This design was run with modified .lib files in place of the original ASAP7 PDK's. Gate delays, capacitances and power were changed (see the excerpt below), so these are not the results of the original ASAP7. The PDK's .lef, .gds and wire RC files are unchanged.

<file path="src/rtl/crc_pkg.sv">
// Shared types and constants for the reflected (LSB-first) CRC engine.
package crc_pkg;

    typedef enum logic [1:0] {
        ST_IDLE,
        ST_CALC,
        ST_HOLD,
        ST_SHIFT
    } crc_state_e;

    // Reflected forms of common generator polynomials.
    localparam logic [7:0]  CRC8_MAXIM       = 8'h8C;
    localparam logic [7:0]  CRC8_CCITT_REFL  = 8'hE0;
    localparam logic [15:0] CRC16_CCITT_REFL = 16'h8408;

endpackage

</file>
<file path="src/rtl/crc_engine_if.sv">
// Frame input / CRC output bundle; master drives frames, slave is the engine.
interface crc_engine_if #(
    parameter int CRC_WIDTH = 8,
    parameter int DIN_WIDTH = 1
);

    logic [DIN_WIDTH-1:0] data;
    logic                 Active;
    logic                 enable;
    logic                 CRC;
    logic                 Valid;
    logic [CRC_WIDTH-1:0] CRC_PAR;
    logic                 Done;

    modport master (
        output data, Active, enable,
        input  CRC, Valid, CRC_PAR, Done
    );

    modport slave (
        input  data, Active, enable,
        output CRC, Valid, CRC_PAR, Done
    );

endinterface

</file>
<file path="src/rtl/crc_engine_step.sv">
// Combinational multi-bit CRC update: applies the per-bit LFSR step to
// data_i[0] .. data_i[DIN_WIDTH-1] in order.
module crc_step
    import crc_pkg::*;
#(
    parameter int                   CRC_WIDTH = 8,
    parameter logic [CRC_WIDTH-1:0] POLY      = CRC8_MAXIM,
    parameter int                   DIN_WIDTH = 1
) (
    input  logic [CRC_WIDTH-1:0] crc_i,
    input  logic [DIN_WIDTH-1:0] data_i,
    output logic [CRC_WIDTH-1:0] crc_o
);

    logic [CRC_WIDTH-1:0] acc;

    // NOTE: blocking assignments are deliberate here so each bit's update
    // sees the result of the previous bit within the same cycle.
    always_comb begin
        acc = crc_i;
        for (int i = 0; i < DIN_WIDTH; i++) begin
            if (acc[0] ^ data_i[i]) begin
                acc = (acc >> 1) ^ POLY;
            end else begin
                acc = acc >> 1;
            end
        end
        crc_o = acc;
    end

endmodule

</file>
<file path="src/rtl/crc_engine.sv">
// Reflected CRC engine: accumulates a frame while Active is high, then
// presents the result in parallel and shifts it out serially, LSB first.
module crc_engine
    import crc_pkg::*;
#(
    parameter int                   CRC_WIDTH = 8,
    parameter logic [CRC_WIDTH-1:0] POLY      = CRC8_MAXIM,
    parameter logic [CRC_WIDTH-1:0] SEED      = '0,
    parameter int                   DIN_WIDTH = 1,
    parameter logic [CRC_WIDTH-1:0] XOR_OUT   = '0
) (
    input logic          CLK,
    input logic          RST,
    crc_engine_if.slave  bus
);

    localparam int CNT_W = $clog2(CRC_WIDTH);
    localparam logic [CNT_W-1:0] CNT_LAST = CNT_W'(CRC_WIDTH - 1);

    crc_state_e           state_q;
    logic [CRC_WIDTH-1:0] crc_q;
    logic [CRC_WIDTH-1:0] par_q;
    logic [CRC_WIDTH-1:0] shreg_q;
    logic [CNT_W-1:0]     cnt_q;

    logic [CRC_WIDTH-1:0] step_in;
    logic [CRC_WIDTH-1:0] crc_d;

    // A new frame (from IDLE or an abandoned HOLD) always starts from SEED.
    assign step_in = (state_q == ST_CALC) ? crc_q : SEED;

    crc_step #(
        .CRC_WIDTH (CRC_WIDTH),
        .POLY      (POLY),
        .DIN_WIDTH (DIN_WIDTH)
    ) u_step (
        .crc_i  (step_in),
        .data_i (bus.data),
        .crc_o  (crc_d)
    );

    // NOTE: non-blocking assignments for every sequential register so all
    // flops update together from the pre-edge values.
    always_ff @(posedge CLK) begin
        if (RST) begin
            state_q <= ST_IDLE;
            crc_q   <= SEED;
            par_q   <= '0;
            shreg_q <= '0;
            cnt_q   <= '0;
        end else begin
            unique case (state_q)
                ST_IDLE: begin
                    if (bus.Active) begin
                        crc_q   <= crc_d;
                        state_q <= ST_CALC;
                    end
                end
                ST_CALC: begin
                    if (bus.Active) begin
                        crc_q <= crc_d;
                    end else begin
                        par_q   <= crc_q ^ XOR_OUT;
                        shreg_q <= crc_q ^ XOR_OUT;
                        state_q <= ST_HOLD;
                    end
                end
                ST_HOLD: begin
                    if (bus.Active) begin
                        crc_q   <= crc_d;
                        state_q <= ST_CALC;
                    end else if (bus.enable) begin
                        cnt_q   <= '0;
                        state_q <= ST_SHIFT;
                    end
                end
                ST_SHIFT: begin
                    if (bus.enable) begin
                        shreg_q <= shreg_q >> 1;
                        cnt_q   <= cnt_q + 1'b1;
                        if (cnt_q == CNT_LAST) begin
                            state_q <= ST_IDLE;
                        end
                    end
                end
                default: state_q <= ST_IDLE;
            endcase
        end
    end

    // Outputs decode straight from flops; no input reaches an output.
    assign bus.Valid   = (state_q == ST_SHIFT);
    assign bus.Done    = (state_q == ST_HOLD) || (state_q == ST_SHIFT);
    assign bus.CRC     = (state_q == ST_SHIFT) && shreg_q[0];
    assign bus.CRC_PAR = par_q;

endmodule

</file>
<file path="src/flat_wrapper.sv">
// flat-port wrapper written by rule: the top's interface ports become plain ports
module crc_engine_flat import crc_pkg::*;
#(
    parameter int                   CRC_WIDTH = 8,
    parameter logic [CRC_WIDTH-1:0] POLY      = CRC8_MAXIM,
    parameter logic [CRC_WIDTH-1:0] SEED      = '0,
    parameter int                   DIN_WIDTH = 1,
    parameter logic [CRC_WIDTH-1:0] XOR_OUT   = '0
)
  (CLK, RST, bus_data, bus_Active, bus_enable, bus_CRC, bus_Valid, bus_CRC_PAR, bus_Done);
  crc_engine_if #(.CRC_WIDTH(CRC_WIDTH), .DIN_WIDTH(DIN_WIDTH)) bus_i ();
  input logic CLK;
  input logic RST;
  input wire logic [$bits(bus_i.data)-1:0] bus_data;
  input wire logic [$bits(bus_i.Active)-1:0] bus_Active;
  input wire logic [$bits(bus_i.enable)-1:0] bus_enable;
  output wire logic [$bits(bus_i.CRC)-1:0] bus_CRC;
  output wire logic [$bits(bus_i.Valid)-1:0] bus_Valid;
  output wire logic [$bits(bus_i.CRC_PAR)-1:0] bus_CRC_PAR;
  output wire logic [$bits(bus_i.Done)-1:0] bus_Done;
  assign bus_i.data = bus_data;
  assign bus_i.Active = bus_Active;
  assign bus_i.enable = bus_enable;
  assign bus_CRC = bus_i.CRC;
  assign bus_Valid = bus_i.Valid;
  assign bus_CRC_PAR = bus_i.CRC_PAR;
  assign bus_Done = bus_i.Done;
  crc_engine #(.CRC_WIDTH(CRC_WIDTH), .POLY(POLY), .SEED(SEED), .DIN_WIDTH(DIN_WIDTH), .XOR_OUT(XOR_OUT)) u_core (.CLK(CLK), .RST(RST), .bus(bus_i));
endmodule
</file>
<file path="config.mk">
export PLATFORM = asap7
export DESIGN_NAME = crc_engine_flat
export DESIGN_NICKNAME = d
export VERILOG_FILES = /design/src/rtl/crc_pkg.sv /design/src/rtl/crc_engine_if.sv /design/src/rtl/crc_engine_step.sv /design/src/rtl/crc_engine.sv /design/src/flat_wrapper.sv
export SDC_FILE = /design/constraint.sdc
export NUM_CORES = 1
export LEC_CHECK = 0
export BUFFER_PORTS_ARGS = -buffer_cell BUFx2_ASAP7_75t_R
export CORE_UTILIZATION = 30
export CORNER = WC
export DETAILED_ROUTE_END_ITERATION = 10
export PLACE_DENSITY = 0.57
export REMOVE_ABC_BUFFERS = 1
export SYNTH_ARGS = -nofsm -noshare
export SYNTH_HDL_FRONTEND = slang
export SYNTH_SLANG_ARGS = --single-unit
export WC_NLDM_LIB_FILES = /design/modified/asap7sc7p5t_AO_RVT_SS_nldm_211120.lib /design/modified/asap7sc7p5t_INVBUF_RVT_SS_nldm_220122.lib /design/modified/asap7sc7p5t_OA_RVT_SS_nldm_211120.lib /design/modified/asap7sc7p5t_SIMPLE_RVT_SS_nldm_211120.lib /design/modified/asap7sc7p5t_SEQ_RVT_SS_nldm_220123.lib
</file>
<file path="constraint.sdc">
# times in ps, capacitances in fF
create_clock -name CLK -period 311 [get_ports CLK]
set_input_delay 46.65 -clock CLK [delete_from_list [all_inputs] [get_ports CLK]]
set_output_delay 46.65 -clock CLK [all_outputs]
set_load 1 [all_outputs]
</file>
<file path="asap7_excerpts/config.mk">
# From asap7/config.mk (excerpt)
# A value set with ?= is a default, which the design's own settings replace.
export DONT_USE_CELLS          = *x1p*_ASAP7* *xp*_ASAP7*
export DONT_USE_CELLS          += SDF* ICG*
export IO_PLACER_H             ?= M4
export IO_PLACER_V             ?= M5
export MIN_ROUTING_LAYER       ?= M2
export MIN_CLK_ROUTING_LAYER   ?= M4
export MAX_ROUTING_LAYER       ?= M7
</file>
<file path="asap7_excerpts/tech.lef">
# From asap7/lef/asap7_tech_1x_201209.lef (excerpt)
LAYER M2
  TYPE ROUTING ;
  DIRECTION HORIZONTAL ;
  WIDTH 0.018 ;
  PITCH 0.045 0.036 ;
END M2
LAYER M3
  TYPE ROUTING ;
  DIRECTION VERTICAL ;
  PITCH 0.036 ;
  WIDTH 0.018 ;
END M3
LAYER M4
  TYPE ROUTING ;
  DIRECTION HORIZONTAL ;
  PITCH 0.048 ;
  WIDTH 0.024 ;
END M4
LAYER M5
  TYPE ROUTING ;
  DIRECTION VERTICAL ;
  PITCH 0.048 ;
  WIDTH 0.024 ;
END M5
LAYER M6
  TYPE ROUTING ;
  DIRECTION HORIZONTAL ;
  PITCH 0.064 ;
  WIDTH 0.032 ;
END M6
LAYER M7
  TYPE ROUTING ;
  DIRECTION VERTICAL ;
  PITCH 0.064 ;
  WIDTH 0.032 ;
  TYPE ROUTING ;
  DIRECTION VERTICAL ;
END M7
# From asap7/lef/asap7sc7p5t_28_R_1x_220121a.lef (excerpt)
SITE asap7sc7p5t
  CLASS CORE ;
  SIZE 0.054 BY 0.270 ;
END asap7sc7p5t
</file>
<file path="asap7_excerpts/setRC.tcl">
# From asap7/setRC.tcl (excerpt)
# kohm/um and fF/um, for estimates until the routed wires are extracted.
set_layer_rc -layer M2 -resistance 4.62311E-02 -capacitance 1.84542E-01
set_layer_rc -layer M3 -resistance 3.63251E-02 -capacitance 1.53955E-01
set_layer_rc -layer M4 -resistance 2.03083E-02 -capacitance 1.89434E-01
set_layer_rc -layer M5 -resistance 1.93005E-02 -capacitance 1.71593E-01
set_layer_rc -layer M6 -resistance 1.18619E-02 -capacitance 1.76146E-01
set_layer_rc -layer M7 -resistance 1.25311E-02 -capacitance 1.47030E-01
set_wire_rc -signal -resistance 3.23151E-02 -capacitance 1.73323E-01
set_wire_rc -clock -resistance 5.13971E-02 -capacitance 1.44549E-01
</file>
<file path="asap7_excerpts/modified/cells.lib">
/* modified .lib: these are not the original PDK's values */
/* An excerpt, not the whole library; the values are the modified ones that the flow read. It holds,
   for a selection of cell families, the type with the most total area after synthesis of the first
   run. Some cells of the worst setup path after layout of the first run are included. Delay tables
   are given for some arcs of that path, cut to the rows and columns near its slews and loads. Where
   several tables fit an arc's edges, the slowest sets its delay; tables that set no delay on this
   path are left out. The other tables are samples, cut to their first index points. Units and
   nominal conditions, the same in each file, are given once. Other cells, attributes and tables are
   omitted. */
/* /design/modified/asap7sc7p5t_AO_RVT_SS_nldm_211120.lib (modified) */
library (asap7sc7p5t_AO_RVT_SS_nldm_211120) {
  delay_model : table_lookup;
  capacitive_load_unit (1,ff);
  leakage_power_unit : "1pW";
  time_unit : "1ps";
  voltage_unit : "1V";
  nom_voltage : 0.63;
  lu_table_template (delay_template_7x7_x1) {
    variable_1 : input_net_transition;
    variable_2 : total_output_net_capacitance;
  }
  cell (AOI211x1_ASAP7_75t_R) {
    area : 0.17496;
    leakage_power () {
      value : 913.675;
    }
    pin (Y) {
      direction : output;
      function : "(!A1 * !B * !C) + (!A2 * !B * !C)";
      max_capacitance : 46.08;
    }
    pin (A1) {
      direction : input;
      capacitance : 0.737909;
    }
    pin (A2) {
      direction : input;
      capacitance : 0.817576;
    }
    pin (B) {
      direction : input;
      capacitance : 0.795513;
    }
    pin (C) {
      direction : input;
      capacitance : 0.877277;
    }
  }
  cell (AOI21x1_ASAP7_75t_R) {
    area : 0.11664;
    pin (Y) {
      direction : output;
      function : "(!A1 * !B) + (!A2 * !B)";
      max_capacitance : 23.04;
      timing () {
        related_pin : "A1";
        timing_sense : negative_unate;
        timing_type : combinational;
        cell_fall (delay_template_7x7_x1) {
          index_1 ("20, 40, 80");
          index_2 ("1.44, 2.88, 5.76");
          values ( \
            "22.1818, 29.3486, 44.0151", \
            "29.1553, 37.4932, 52.0918", \
            "38.7648, 50.0156, 67.8752" \
          );
        }
      }
    }
    pin (A1) {
      direction : input;
      capacitance : 0.998566;
    }
    pin (A2) {
      direction : input;
      capacitance : 0.858791;
    }
    pin (B) {
      direction : input;
      capacitance : 1.03436;
    }
  }
}
/* /design/modified/asap7sc7p5t_INVBUF_RVT_SS_nldm_220122.lib (modified) */
library (asap7sc7p5t_INVBUF_RVT_SS_nldm_211120) {
  lu_table_template (delay_template_7x7_x1) {
    variable_1 : input_net_transition;
    variable_2 : total_output_net_capacitance;
  }
  power_lut_template (power_template_7x7_x1) {
    variable_1 : input_transition_time;
    variable_2 : total_output_net_capacitance;
  }
  cell (BUFx2_ASAP7_75t_R) {
    area : 0.0729;
    leakage_power () {
      value : 1584.16;
    }
    pin (Y) {
      direction : output;
      function : "A";
      max_capacitance : 92.16;
      internal_power () {
        related_pin : "A";
        rise_power (power_template_7x7_x1) {
          index_1 ("5, 10");
          index_2 ("1.44, 2.88");
          values ( \
            "0.131457, 0.137444", \
            "0.129639, 0.135426" \
          );
        }
      }
    }
    pin (A) {
      direction : input;
      capacitance : 0.440655;
    }
  }
  cell (BUFx6f_ASAP7_75t_R) {
    area : 0.1458;
    pin (Y) {
      direction : output;
      function : "A";
      max_capacitance : 184.32;
      timing () {
        related_pin : "A";
        timing_sense : positive_unate;
        timing_type : combinational;
        cell_rise (delay_template_7x7_x1) {
          index_1 ("20, 40");
          index_2 ("2.88, 5.76, 11.52");
          values ( \
            "18.785, 21.4895, 26.2873", \
            "23.5291, 26.2164, 31.0833" \
          );
        }
      }
    }
    pin (A) {
      direction : input;
      capacitance : 0.973739;
    }
  }
  cell (INVx1_ASAP7_75t_R) {
    area : 0.04374;
    leakage_power () {
      value : 445.51;
    }
    pin (Y) {
      direction : output;
      function : "!A";
      max_capacitance : 46.08;
    }
    pin (A) {
      direction : input;
      capacitance : 0.4688;
    }
  }
  cell (INVx4_ASAP7_75t_R) {
    area : 0.08748;
    pin (Y) {
      direction : output;
      function : "!A";
      max_capacitance : 184.32;
      timing () {
        related_pin : "A";
        timing_sense : negative_unate;
        timing_type : combinational;
        cell_fall (delay_template_7x7_x1) {
          index_1 ("10, 20, 40");
          index_2 ("2.88, 5.76, 11.52");
          values ( \
            "9.37366, 12.872, 19.7474", \
            "12.4935, 16.5332, 23.558", \
            "16.8348, 22.5268, 31.0099" \
          );
        }
      }
    }
    pin (A) {
      direction : input;
      capacitance : 1.75846;
    }
  }
}
/* /design/modified/asap7sc7p5t_OA_RVT_SS_nldm_211120.lib (modified) */
library (asap7sc7p5t_OA_RVT_SS_nldm_211120) {
  lu_table_template (delay_template_7x7_x1) {
    variable_1 : input_net_transition;
    variable_2 : total_output_net_capacitance;
  }
  power_lut_template (power_template_7x7_x1) {
    variable_1 : input_transition_time;
    variable_2 : total_output_net_capacitance;
  }
  cell (OA211x2_ASAP7_75t_R) {
    area : 0.11664;
    leakage_power () {
      value : 1077.47;
    }
    pin (Y) {
      direction : output;
      function : "(A1 * B * C) + (A2 * B * C)";
      max_capacitance : 92.16;
      timing () {
        related_pin : "C";
        timing_sense : positive_unate;
        timing_type : combinational;
        when : "(A1 * A2 * B)";
        cell_fall (delay_template_7x7_x1) {
          index_1 ("40, 80, 160");
          index_2 ("1.44, 2.88");
          values ( \
            "84.5983, 92.4193", \
            "103.42, 111.142", \
            "136.46, 144.793" \
          );
        }
      }
      internal_power () {
        related_pin : "C";
        when : "(!A1 * A2 * B)";
        rise_power (power_template_7x7_x1) {
          index_1 ("5, 10");
          index_2 ("1.44, 2.88, 5.76");
          values ( \
            "0.0793122, 0.0813907, 0.0843458", \
            "0.0789393, 0.0810238, 0.0840065" \
          );
        }
      }
    }
    pin (A1) {
      direction : input;
      capacitance : 0.343914;
    }
    pin (A2) {
      direction : input;
      capacitance : 0.365866;
    }
    pin (B) {
      direction : input;
      capacitance : 0.277356;
    }
    pin (C) {
      direction : input;
      capacitance : 0.285119;
    }
  }
}
/* /design/modified/asap7sc7p5t_SIMPLE_RVT_SS_nldm_211120.lib (modified) */
library (asap7sc7p5t_SIMPLE_RVT_SS_nldm_211120) {
  lu_table_template (delay_template_7x7_x1) {
    variable_1 : input_net_transition;
    variable_2 : total_output_net_capacitance;
  }
  cell (AND2x2_ASAP7_75t_R) {
    area : 0.08748;
    leakage_power () {
      value : 1309.91;
    }
    pin (Y) {
      direction : output;
      function : "(A * B)";
      max_capacitance : 92.16;
      timing () {
        related_pin : "A";
        timing_sense : positive_unate;
        timing_type : combinational;
        cell_rise (delay_template_7x7_x1) {
          index_1 ("5, 10, 20");
          index_2 ("1.44, 2.88");
          values ( \
            "32.0147, 38.434", \
            "33.628, 40.0441", \
            "36.5918, 42.9879" \
          );
        }
      }
    }
    pin (A) {
      direction : input;
      capacitance : 0.393796;
    }
    pin (B) {
      direction : input;
      capacitance : 0.431541;
    }
  }
  cell (NAND2x1_ASAP7_75t_R) {
    area : 0.08748;
    leakage_power () {
      value : 764.925;
    }
    pin (Y) {
      direction : output;
      function : "(!A) + (!B)";
      max_capacitance : 46.08;
    }
    pin (A) {
      direction : input;
      capacitance : 0.869405;
    }
    pin (B) {
      direction : input;
      capacitance : 0.868977;
    }
  }
  cell (NAND2x2_ASAP7_75t_R) {
    area : 0.1458;
    pin (Y) {
      direction : output;
      function : "(!A) + (!B)";
      max_capacitance : 92.16;
      timing () {
        related_pin : "A";
        timing_sense : negative_unate;
        timing_type : combinational;
        cell_rise (delay_template_7x7_x1) {
          index_1 ("5, 10, 20");
          index_2 ("1.44, 2.88, 5.76");
          values ( \
            "15.8775, 20.9252, 30.8754", \
            "17.5698, 22.6953, 32.6839", \
            "21.3666, 26.44, 36.3974" \
          );
        }
      }
    }
    pin (A) {
      direction : input;
      capacitance : 1.68375;
    }
    pin (B) {
      direction : input;
      capacitance : 1.79629;
    }
  }
  cell (NOR2x1_ASAP7_75t_R) {
    area : 0.08748;
    leakage_power () {
      value : 933.246;
    }
    pin (Y) {
      direction : output;
      function : "(!A * !B)";
      max_capacitance : 46.08;
      timing () {
        related_pin : "A";
        timing_sense : negative_unate;
        timing_type : combinational;
        cell_rise (delay_template_7x7_x1) {
          index_1 ("5, 10, 20");
          index_2 ("0.72, 1.44");
          values ( \
            "15.897, 21.1981", \
            "17.7576, 23.098", \
            "20.9785, 26.3589" \
          );
        }
      }
    }
    pin (A) {
      direction : input;
      capacitance : 0.911999;
    }
    pin (B) {
      direction : input;
      capacitance : 0.926984;
    }
  }
  cell (OR2x2_ASAP7_75t_R) {
    area : 0.08748;
    leakage_power () {
      value : 1124.92;
    }
    pin (Y) {
      direction : output;
      function : "(A) + (B)";
      max_capacitance : 92.16;
      timing () {
        related_pin : "A";
        timing_sense : positive_unate;
        timing_type : combinational;
        cell_rise (delay_template_7x7_x1) {
          index_1 ("5, 10, 20");
          index_2 ("1.44, 2.88, 5.76");
          values ( \
            "31.5406, 37.9562, 49.568", \
            "33.8174, 40.227, 51.8753", \
            "38.1315, 44.5246, 56.1449" \
          );
        }
      }
    }
    pin (A) {
      direction : input;
      capacitance : 0.421;
    }
    pin (B) {
      direction : input;
      capacitance : 0.433271;
    }
  }
  cell (XNOR2x2_ASAP7_75t_R) {
    area : 0.16038;
    leakage_power () {
      value : 1574.38;
    }
    pin (Y) {
      direction : output;
      function : "(A * B) + (!A * !B)";
      max_capacitance : 92.16;
      timing () {
        related_pin : "A";
        timing_sense : positive_unate;
        timing_type : combinational;
        when : "B";
        cell_rise (delay_template_7x7_x1) {
          index_1 ("5, 10");
          index_2 ("1.44, 2.88");
          values ( \
            "24.1694, 28.6299", \
            "25.1725, 29.6345" \
          );
        }
      }
    }
    pin (A) {
      direction : input;
      capacitance : 0.748819;
    }
    pin (B) {
      direction : input;
      capacitance : 0.712797;
    }
  }
}
/* /design/modified/asap7sc7p5t_SEQ_RVT_SS_nldm_220123.lib (modified) */
library (asap7sc7p5t_SEQ_RVT_SS_nldm_220123) {
  lu_table_template (delay_template_7x7) {
    variable_1 : input_net_transition;
    variable_2 : total_output_net_capacitance;
  }
  power_lut_template (passive_power_template_7x1) {
    variable_1 : input_transition_time;
  }
  cell (DFFHQNx1_ASAP7_75t_R) {
    area : 0.2916;
    leakage_power () {
      value : 1448.19;
    }
    pin (QN) {
      direction : output;
      function : "IQN";
      max_capacitance : 46.08;
      timing () {
        related_pin : "CLK";
        timing_sense : non_unate;
        timing_type : rising_edge;
        cell_rise (delay_template_7x7) {
          index_1 ("10, 20, 40, 80");
          index_2 ("1.44, 2.88, 5.76");
          values ( \
            "61.1025, 70.8665, 87.3304", \
            "63.9692, 73.7296, 90.2", \
            "69.2718, 79.0319, 95.4993", \
            "77.3524, 87.1151, 103.584" \
          );
        }
      }
    }
    pin (CLK) {
      direction : input;
      capacitance : 0.317113;
      internal_power () {
        when : "(!D * !QN)";
        fall_power (passive_power_template_7x1) {
          index_1 ("5, 10, 20");
          values ( \
            "0.270781, 0.269519, 0.267061" \
          );
        }
      }
    }
    pin (D) {
      direction : input;
      capacitance : 0.372555;
    }
    ff (IQN,IQNN) {
      clocked_on : "CLK";
      next_state : "!D";
    }
  }
}
</file>
# results with the modified .lib
# Cells and area after synthesis of the first run, for the excerpt's cell types
# synth_cell_usage
cell_type	n	total_area_um2
DFFHQNx1	29	8.456
OA211x2	20	2.333
BUFx2	19	1.385
AOI211x1	7	1.225
NAND2x1	13	1.137
OR2x2	8	0.700
AND2x2	7	0.612
NOR2x1	7	0.612
INVx1	13	0.569
BUFx6f	3	0.437
AOI21x1	2	0.233
XNOR2x2	1	0.160
NAND2x2	1	0.146
INVx4	1	0.087
types not in the excerpt (15)	39	4.461
total	170	22.555

# Slew, load and delay along the final worst setup path of the first run
# Extracted parasitics: loads include the wires, and delays are computed at the effective capacitance, not at the whole load.
# layout_launch
path_type	register -> register
launch_clk_at_ps	47.6
# layout_arcs
cell_type	pins	edge_in_out	wire_delay_in_ps	input_transition_ps	fanout	load_fF	cell_delay_ps	t_out_ps
DFFHQNx1	CLK->QN	rise->rise	0.0	25.4	2	1.98	69.0	116.6
BUFx6f	A->Y	rise->rise	0.1	36.6	10	7.71	26.7	143.5
INVx4	A->Y	rise->fall	0.4	18.6	5	4.15	13.6	157.5
NAND2x2	A->Y	fall->rise	0.6	15.2	3	2.20	22.2	180.2
AOI21x1	A1->Y	rise->fall	0.2	27.7	8	3.84	37.1	217.5
OA211x2	C->Y	fall->fall	0.4	53.0	1	0.99	88.3	306.1
AOI211x1	B->Y	fall->rise	0.1	27.3	1	0.41	24.3	330.6
# layout_capture
t_arrival_ps	330.6
required_time_ps	343.9
slack_ps	13.3

# results with the modified .lib
==> impl_metrics.csv, run 1 <==
group,metric,value,unit
logic_synthesis,synth_comb_area_leader,"compound AO/OA/AOI/OAI gates",
route,routed_wl,379,um
timing,fin_crit_sh,95.7,%
clocking,clockBufferDepth,2,
logic_synthesis,synth.top_cell.area_share,37.5,%
route,dr_wl_m4,24,um
place,gp_congestion,0.510,
logic_synthesis,synth_compound_area_share,29.7,%
route,dr.max_layer_used,"M5",
setup_path,rrSetupSlack,13,ps
route,antenna_left,0,
floorplan,std_cell_rows,31,
global_routing,grt_remaining_overflow,0,
clocking,clock_latency,48,ps
cells_and_area,final_common_cell,"DFFHQNx1",
setup_path,critPathTopFamily,"compound AO/OA/AOI/OAI gates",
route,wl_m2,162,um
cells_and_area,layout_common_cells,"DFFHQNx1 (29), BUFx2 (21), OA211x2 (20)",
clocking,cts.sinks,29,
logic_synthesis,yosys_most_used_dff,"DFFHQNx1",
route,post-route-drc-count,0,
cells_and_area,syn2layout_area_growth,12.7,%
status,outcome,"completed",
place,port-buffer-count,15,
timing,worst_pin_slew,82.0,ps
setup_path,start_kind,"flop",
route,via_per_inst,5.95,
pwr,finalPower,0.128,mW
floorplan,io_pins,16,
setup_path,crit_chain,"BUFx6f -> INVx4 -> NAND2x2 -> AOI21x1 -> OA211x2 -> AOI211x1",
setup_path,r2r_end,"u_core.shreg_q[1]",
logic_synthesis,synth_xor_area_share,0.711,%
cells_and_area,diodes,0,
logic_synthesis,synth_top_area_cell,"DFFHQNx1",
global_routing,grtUsageTotal,4.31,%
setup_path,arrival,331,ps
global_routing,grt_max_degree,13,
clocking,cts_tree,"done",
setup_path,r2r_start,"u_core.state_q[1]",
setup_path,crit_buf_inv,2,
timing,layout_min_cycle_time,298,ps
route,post_drt_wl_per_cell,1.56,um
floorplan,core,72.3,sq um
clocking,cts_root_buf,"BUFx2",
timing,slew_violations,0,
setup_path,cp_max_fo,10,
route,num_vias,1447,
logic_synthesis,synth_simple_gate_area_share,18.6,%
timing,fin_ws,13.3,ps
clocking,ctsHoldBuffers,0,
floorplan,die_area,114,sq um
route,wl_m3,178,um
global_routing,grt_pass1_wl,614,um
logic_synthesis,async_flop_share,0,%
route,drt-initial-drc-count,21,
logic_synthesis,synth_seq_area_share,37.5,%
pwr,p_leak,194,nW
timing,setup_viol,0,
setup_path,reg2reg_depth,6,
place,dpl_worst_slack,0.131,ps
pwr,ir_drop,0.00111,V
logic_synthesis,synth_area_leaders,"DFFHQNx1 (37%), OA211x2 (10%), BUFx2 (6.1%)",
logic_synthesis,yosysWarningCount,1,
logic_synthesis,synthAdderAreaFrac,0,%
min_path,min_path_cells,2,
setup_path,cp.required,344,ps
min_path,hold_path_end,"u_core.shreg_q[4]",
timing,rsz0062_at_grt,"false",
logic_synthesis,synth_area,22.6,sq um
route,first_pass_iters,3,
min_path,hold_path_startpoint,"RST",
floorplan,die_h,10.7,um
setup_path,worst_path_max_delay_cell,"OA211x2",
timing,clock_skew,3.65,ps
logic_synthesis,yosys_register_bits,29,
setup_path,slowest_delay,88,ps
logic_synthesis,syn_area_per_cell,0.133,sq um
floorplan,start_util,31.2,%
clocking,clk_pin_slew_worst_paths,26,ps
flow_run,max-cap-violations,0,
place,place_hpwl,281,um
timing,max_slew_margin,74.4,%
cells_and_area,drive_above_1_share,48.6,%
timing,clock.fmax,3.36,GHz
global_routing,grt_pass1_vias,1386,
clocking,cts_buffers,5,
logic_synthesis,ys_types,29,
setup_path,endpoint_kind,"flop",
setup_path,critical_path_class,"reg2reg",
floorplan,die_x,10.7,um
min_path,hold_class,"in2reg",
timing,final-hold-violation-count,0,
pwr,p_per_area,5030,nW/um^2
logic_synthesis,synth_cells,170,
cells_and_area,nets,185,
clocking,htreeDepth,2,
## worst register-to-register path: cells and delay by family, from the launching register on
kind                   cells  stage delay, ps
AOI/OAI and AO/OA          3             150
DFF                        1              69
and+or+nand+nor            1              23
buffers and inverters      2              41
## synthesized netlist by cell type, types with 2 or more instances
cell / count
AO221x1: 2
AND2x2: 7
AO21x1: 4
OR3x1: 5
AOI21x1: 2
OA22x2: 4
AOI211x1: 7
OR4x1: 3
INVx1: 13
BUFx3: 4
OA211x2: 20
OAI21x1: 2
OAI22x1: 5
DFFHQNx1: 29
OR2x2: 8
OA21x2: 4
NOR2x1: 7
BUFx6f: 3
NAND2x1: 13
BUFx2: 19
## report_power, final
group          internal (mW)  leakage, nW  switching, mW
Clock                 0.0272         9.50         0.0243
Sequential            0.0551         35.0        0.00214
Combinational        0.00840          150         0.0106
Total                 0.0906          194         0.0371
## worst max-delay path by stage
stage	from	end	slack, ps	cells after the start
global placement	u_core.state_q[0]	u_core.crc_q[2]	0.6	5
finish	u_core.state_q[1]	u_core.shreg_q[1]	13	6
floorplan	u_core.state_q[0]	u_core.crc_q[3]	-81	5
CTS	u_core.state_q[0]	u_core.crc_q[2]	0.6	5
detailed placement	u_core.state_q[0]	u_core.crc_q[2]	0.1	5
global route	u_core.state_q[1]	u_core.shreg_q[1]	1	6
## per-stage QoR
stage,setup TNS (ps),hold WS (ps),cells,cell area (sq um),utilization [%]
2_1_floorplan,-1164,41.5,144,20.4,-
3_3_place_gp,0,71.0,234,24.4,33.8
3_5_place_dp,0,70.1,234,24.4,33.8
4_1_cts,0,20.6,242,25.2,34.8
5_1_grt,0,19.6,243,25.4,35.1
6_report,0,22.0,243,25.4,35.1
## registers in the layout (all words and copies together) (netlist names)
name	flops
u_core.bus.CRC_PAR	8
u_core.crc_q	8
u_core.shreg_q	8
u_core.cnt_q	3
u_core.state_q	2
## layer usage
| layer | global-route usage [%] | vias to the layer above |
|---|---|---|
| M1 | - | 595 |
| M2 | 9.30 | 793 |
| M3 | 8.19 | 44 |
| M4 | 1.88 | 15 |
| M5 | 1.76 | 0 |
| M6 | 0 | 0 |
| M7 | 0 | - |
## area by class of cell
class | count | area, sq um
timing repair buffer | 29 | 2.38
sequential | 29 | 8.46
fill | 361 | 46.9
inverter | 16 | 0.875
tap | 62 | 1.81
multi-input combinational | 99 | 11.2
clock buffer | 8 | 0.729
## logic make-up after synthesis
group,after synthesis
AOI/OAI and AO/OA,52
buffers and inverters,42
xor gates and xnor gates,1
DFF,29
and+or+nand+nor,46
## timing repair
| action | in CTS | in global routing |
|---|---|---|
| setup buffers | 0 | 1 |
| endpoints found under the hold margin | 0 | 0 |
| resized for setup | 0 | 4 |
| setup endpoints to repair | 0 | 9 |
(Power assumes the default switching activity.)
==> run 2, diff against run 1 <==
==> constraint.sdc (replaced) <==
# times in ps, capacitances in fF
create_clock -name CLK -period 311 [get_ports CLK]
set_input_delay 46.65 -clock CLK [delete_from_list [all_inputs] [get_ports CLK]]
set_output_delay 46.65 -clock CLK [all_outputs]
set_load 10 [all_outputs]
# results with the modified .lib
==> run 2 against run 1 <==
  * Wire length grew 0.53%
  * Count of clock-buffer cells in the layout is the same
  * Utilization grew 0.54 points
  * Power grew 4.3%
  * Die area is the same
  * Highest routed layer unchanged
==> impl_metrics.csv, run 2 (synthesized netlist as in run 1, its figures left out) <==
group,metric,value,unit
global_routing,grt.busiest_layer,"M2",
setup_path,reg2reg_depth,6,
pwr,pwr-share-seq,42.9,%
floorplan,die_area,114,sq um
floorplan,std_cell_rows,31,
cells_and_area,fin_util,35.7,%
global_routing,grt_pass1_vias,1385,
setup_path,arrival,332,ps
clocking,clk_pin_slew_worst_paths,26,ps
floorplan,io_pins,16,
floorplan,die_x,10.7,um
clocking,clock_latency,49,ps
timing,setup_viol,0,
place,place_hpwl,281,um
cells_and_area,fill_cells,363,
pwr,ir_drop,0.00113,V
place,port-buffer-count,15,
timing,layout_min_cycle_time,301,ps
setup_path,crit_buf_inv,2,
cells_and_area,finalNonFillerCells,246,
route,post-route-drc-count,0,
place,gp_congestion,0.510,
clocking,ctsHoldBuffers,0,
clocking,cts_tree,"done",
flow_run,max-cap-violations,0,
route,routed_wl,381,um
pwr,p_per_area,5170,nW/um^2
status,outcome,"completed",
global_routing,gr-usage-m3,8.22,%
global_routing,grt_remaining_overflow,0,
cells_and_area,drive_above_1_share,49.5,%
global_routing,grt_max_degree,13,
place,dp_cells,234,
cells_and_area,nets,188,
clocking,cts_root_buf,"BUFx2",
setup_path,worstSetupPathDepth,6,
setup_path,endpoint_kind,"flop",
route,drt-initial-drc-count,27,
timing,max_slew_margin,74.3,%
cells_and_area,final_area,25.8,sq um
timing,fin_ws,9.55,ps
pwr,clockPowerShare,38.7,%
min_path,min_path_cells,2,
setup_path,worst_path_max_delay_cell,"OA211x2",
floorplan,die_h,10.7,um
global_routing,grt_pass1_wl,613,um
place,dpl_worst_slack,0.131,ps
timing,final-hold-violation-count,0,
setup_path,start_kind,"flop",
cells_and_area,layout_common_cells,"DFFHQNx1 (29), OA211x2 (20), BUFx2 (20), BUFx3 (15)",
timing,fin_crit_sh,96.9,%
timing,worst_pin_slew,82.4,ps
setup_path,critPathTopFamily,"compound AO/OA/AOI/OAI gates",
route,num_vias,1472,
clocking,cts_buffers,5,
floorplan,core,72.3,sq um
timing,slew_violations,0,
route,post_drt_wl_per_cell,1.55,um
setup_path,crit_chain,"OR2x6 -> BUFx6f -> INVx8 -> OR2x2 -> OA211x2 -> AOI211x1",
timing,rsz0062_at_grt,"false",
floorplan,start_util,31.2,%
min_path,hold_class,"in2reg",
pwr,power.share.combinational,18.4,%
setup_path,cp_max_fo,10,
timing,clock_skew,3.85,ps
pwr,p_int,0.0910,mW
place,post_dp_cell_area,24.4,sq um
route,antenna_left,0,
setup_path,critical_path_class,"reg2reg",
setup_path,cp.required,342,ps
pwr,p_leak,205,nW
route,first_pass_iters,3,
timing,clock.fmax,3.32,GHz
pwr,power.switching,0.0422,mW
cells_and_area,final_common_cell,"DFFHQNx1",
global_routing,grtUsageTotal,4.30,%
cells_and_area,diodes,0,
global_routing,grtUsagem2,9.23,%
clocking,cts.sinks,29,
timing,holdWs,23.2,ps
clocking,clockBufferDepth,2,
route,via_per_inst,5.98,
global_routing,use_m4,1.88,%
pwr,switching_share,31.6,%
setup_path,slowest_delay,71,ps
cells_and_area,syn2layout_area_growth,14.4,%
clocking,htreeDepth,2,
## run 2: cell count changes in the layout (fill, tap and decap cells not counted)
cell    previous run  this run
BUFx3             13        15
BUFx6f             3         5
BUFx2             21        20
## run 2: final timing paths
kind | startpoint | endpoint | slack, ps
min reg2reg | u_core.shreg_q[1] | u_core.shreg_q[1] | 73
min | RST | u_core.shreg_q[6] | 23
max reg2reg | u_core.state_q[1] | u_core.shreg_q[5] | 10
max | u_core.state_q[1] | u_core.shreg_q[5] | 10
## run 2: cell type report
type / count / area [sq um] / area share, %
well taps: 62 / 1.81 / 7.01
multi-input cells: 99 / 11.2 / 43.3
inverters: 16 / 0.875 / 3.39
repair buffers: 32 / 2.77 / 10.7
clock buffers: 8 / 0.729 / 2.82
flip-flops and latches: 29 / 8.46 / 32.8
## run 2: through the flow
| stage | setup TNS, ps | power (mW) |
|---|---|---|
| final | 0 | 0.133 |
| after global placement | 0 | 0.0827 |
| after CTS | 0 | 0.134 |
| after detailed placement | 0 | 0.0827 |
| after global routing | 0 | 0.139 |
| after floorplan | -1373 | 0.0749 |
## run 2: what timing repair did
| action | CTS | global route |
|---|---|---|
| setup endpoints to repair | 1 | 9 |
| endpoints found under the hold margin | 0 | 0 |
| setup buffers | 0 | 4 |
| pin swaps | 0 | 5 |
| gates resized for setup | 2 | 4 |
## run 2: power groups by stage
stage	logic (mW)	clock network [mW]	registers, mW
2_1_floorplan	0.0155	0	0.0594
3_3_place_gp	0.0238	0	0.0589
3_5_place_dp	0.0239	0	0.0589
4_1_cts	0.0240	0.0531	0.0572
5_1_grt	0.0259	0.0556	0.0574
6_report	0.0245	0.0516	0.0573
## run 2: per-layer routing
metal | routed length, um | vias up
M7 | 0 | -
M6 | 0 | 0
M5 | 14 | 0
M4 | 24 | 15
M3 | 179 | 55
M2 | 163 | 801
M1 | - | 601
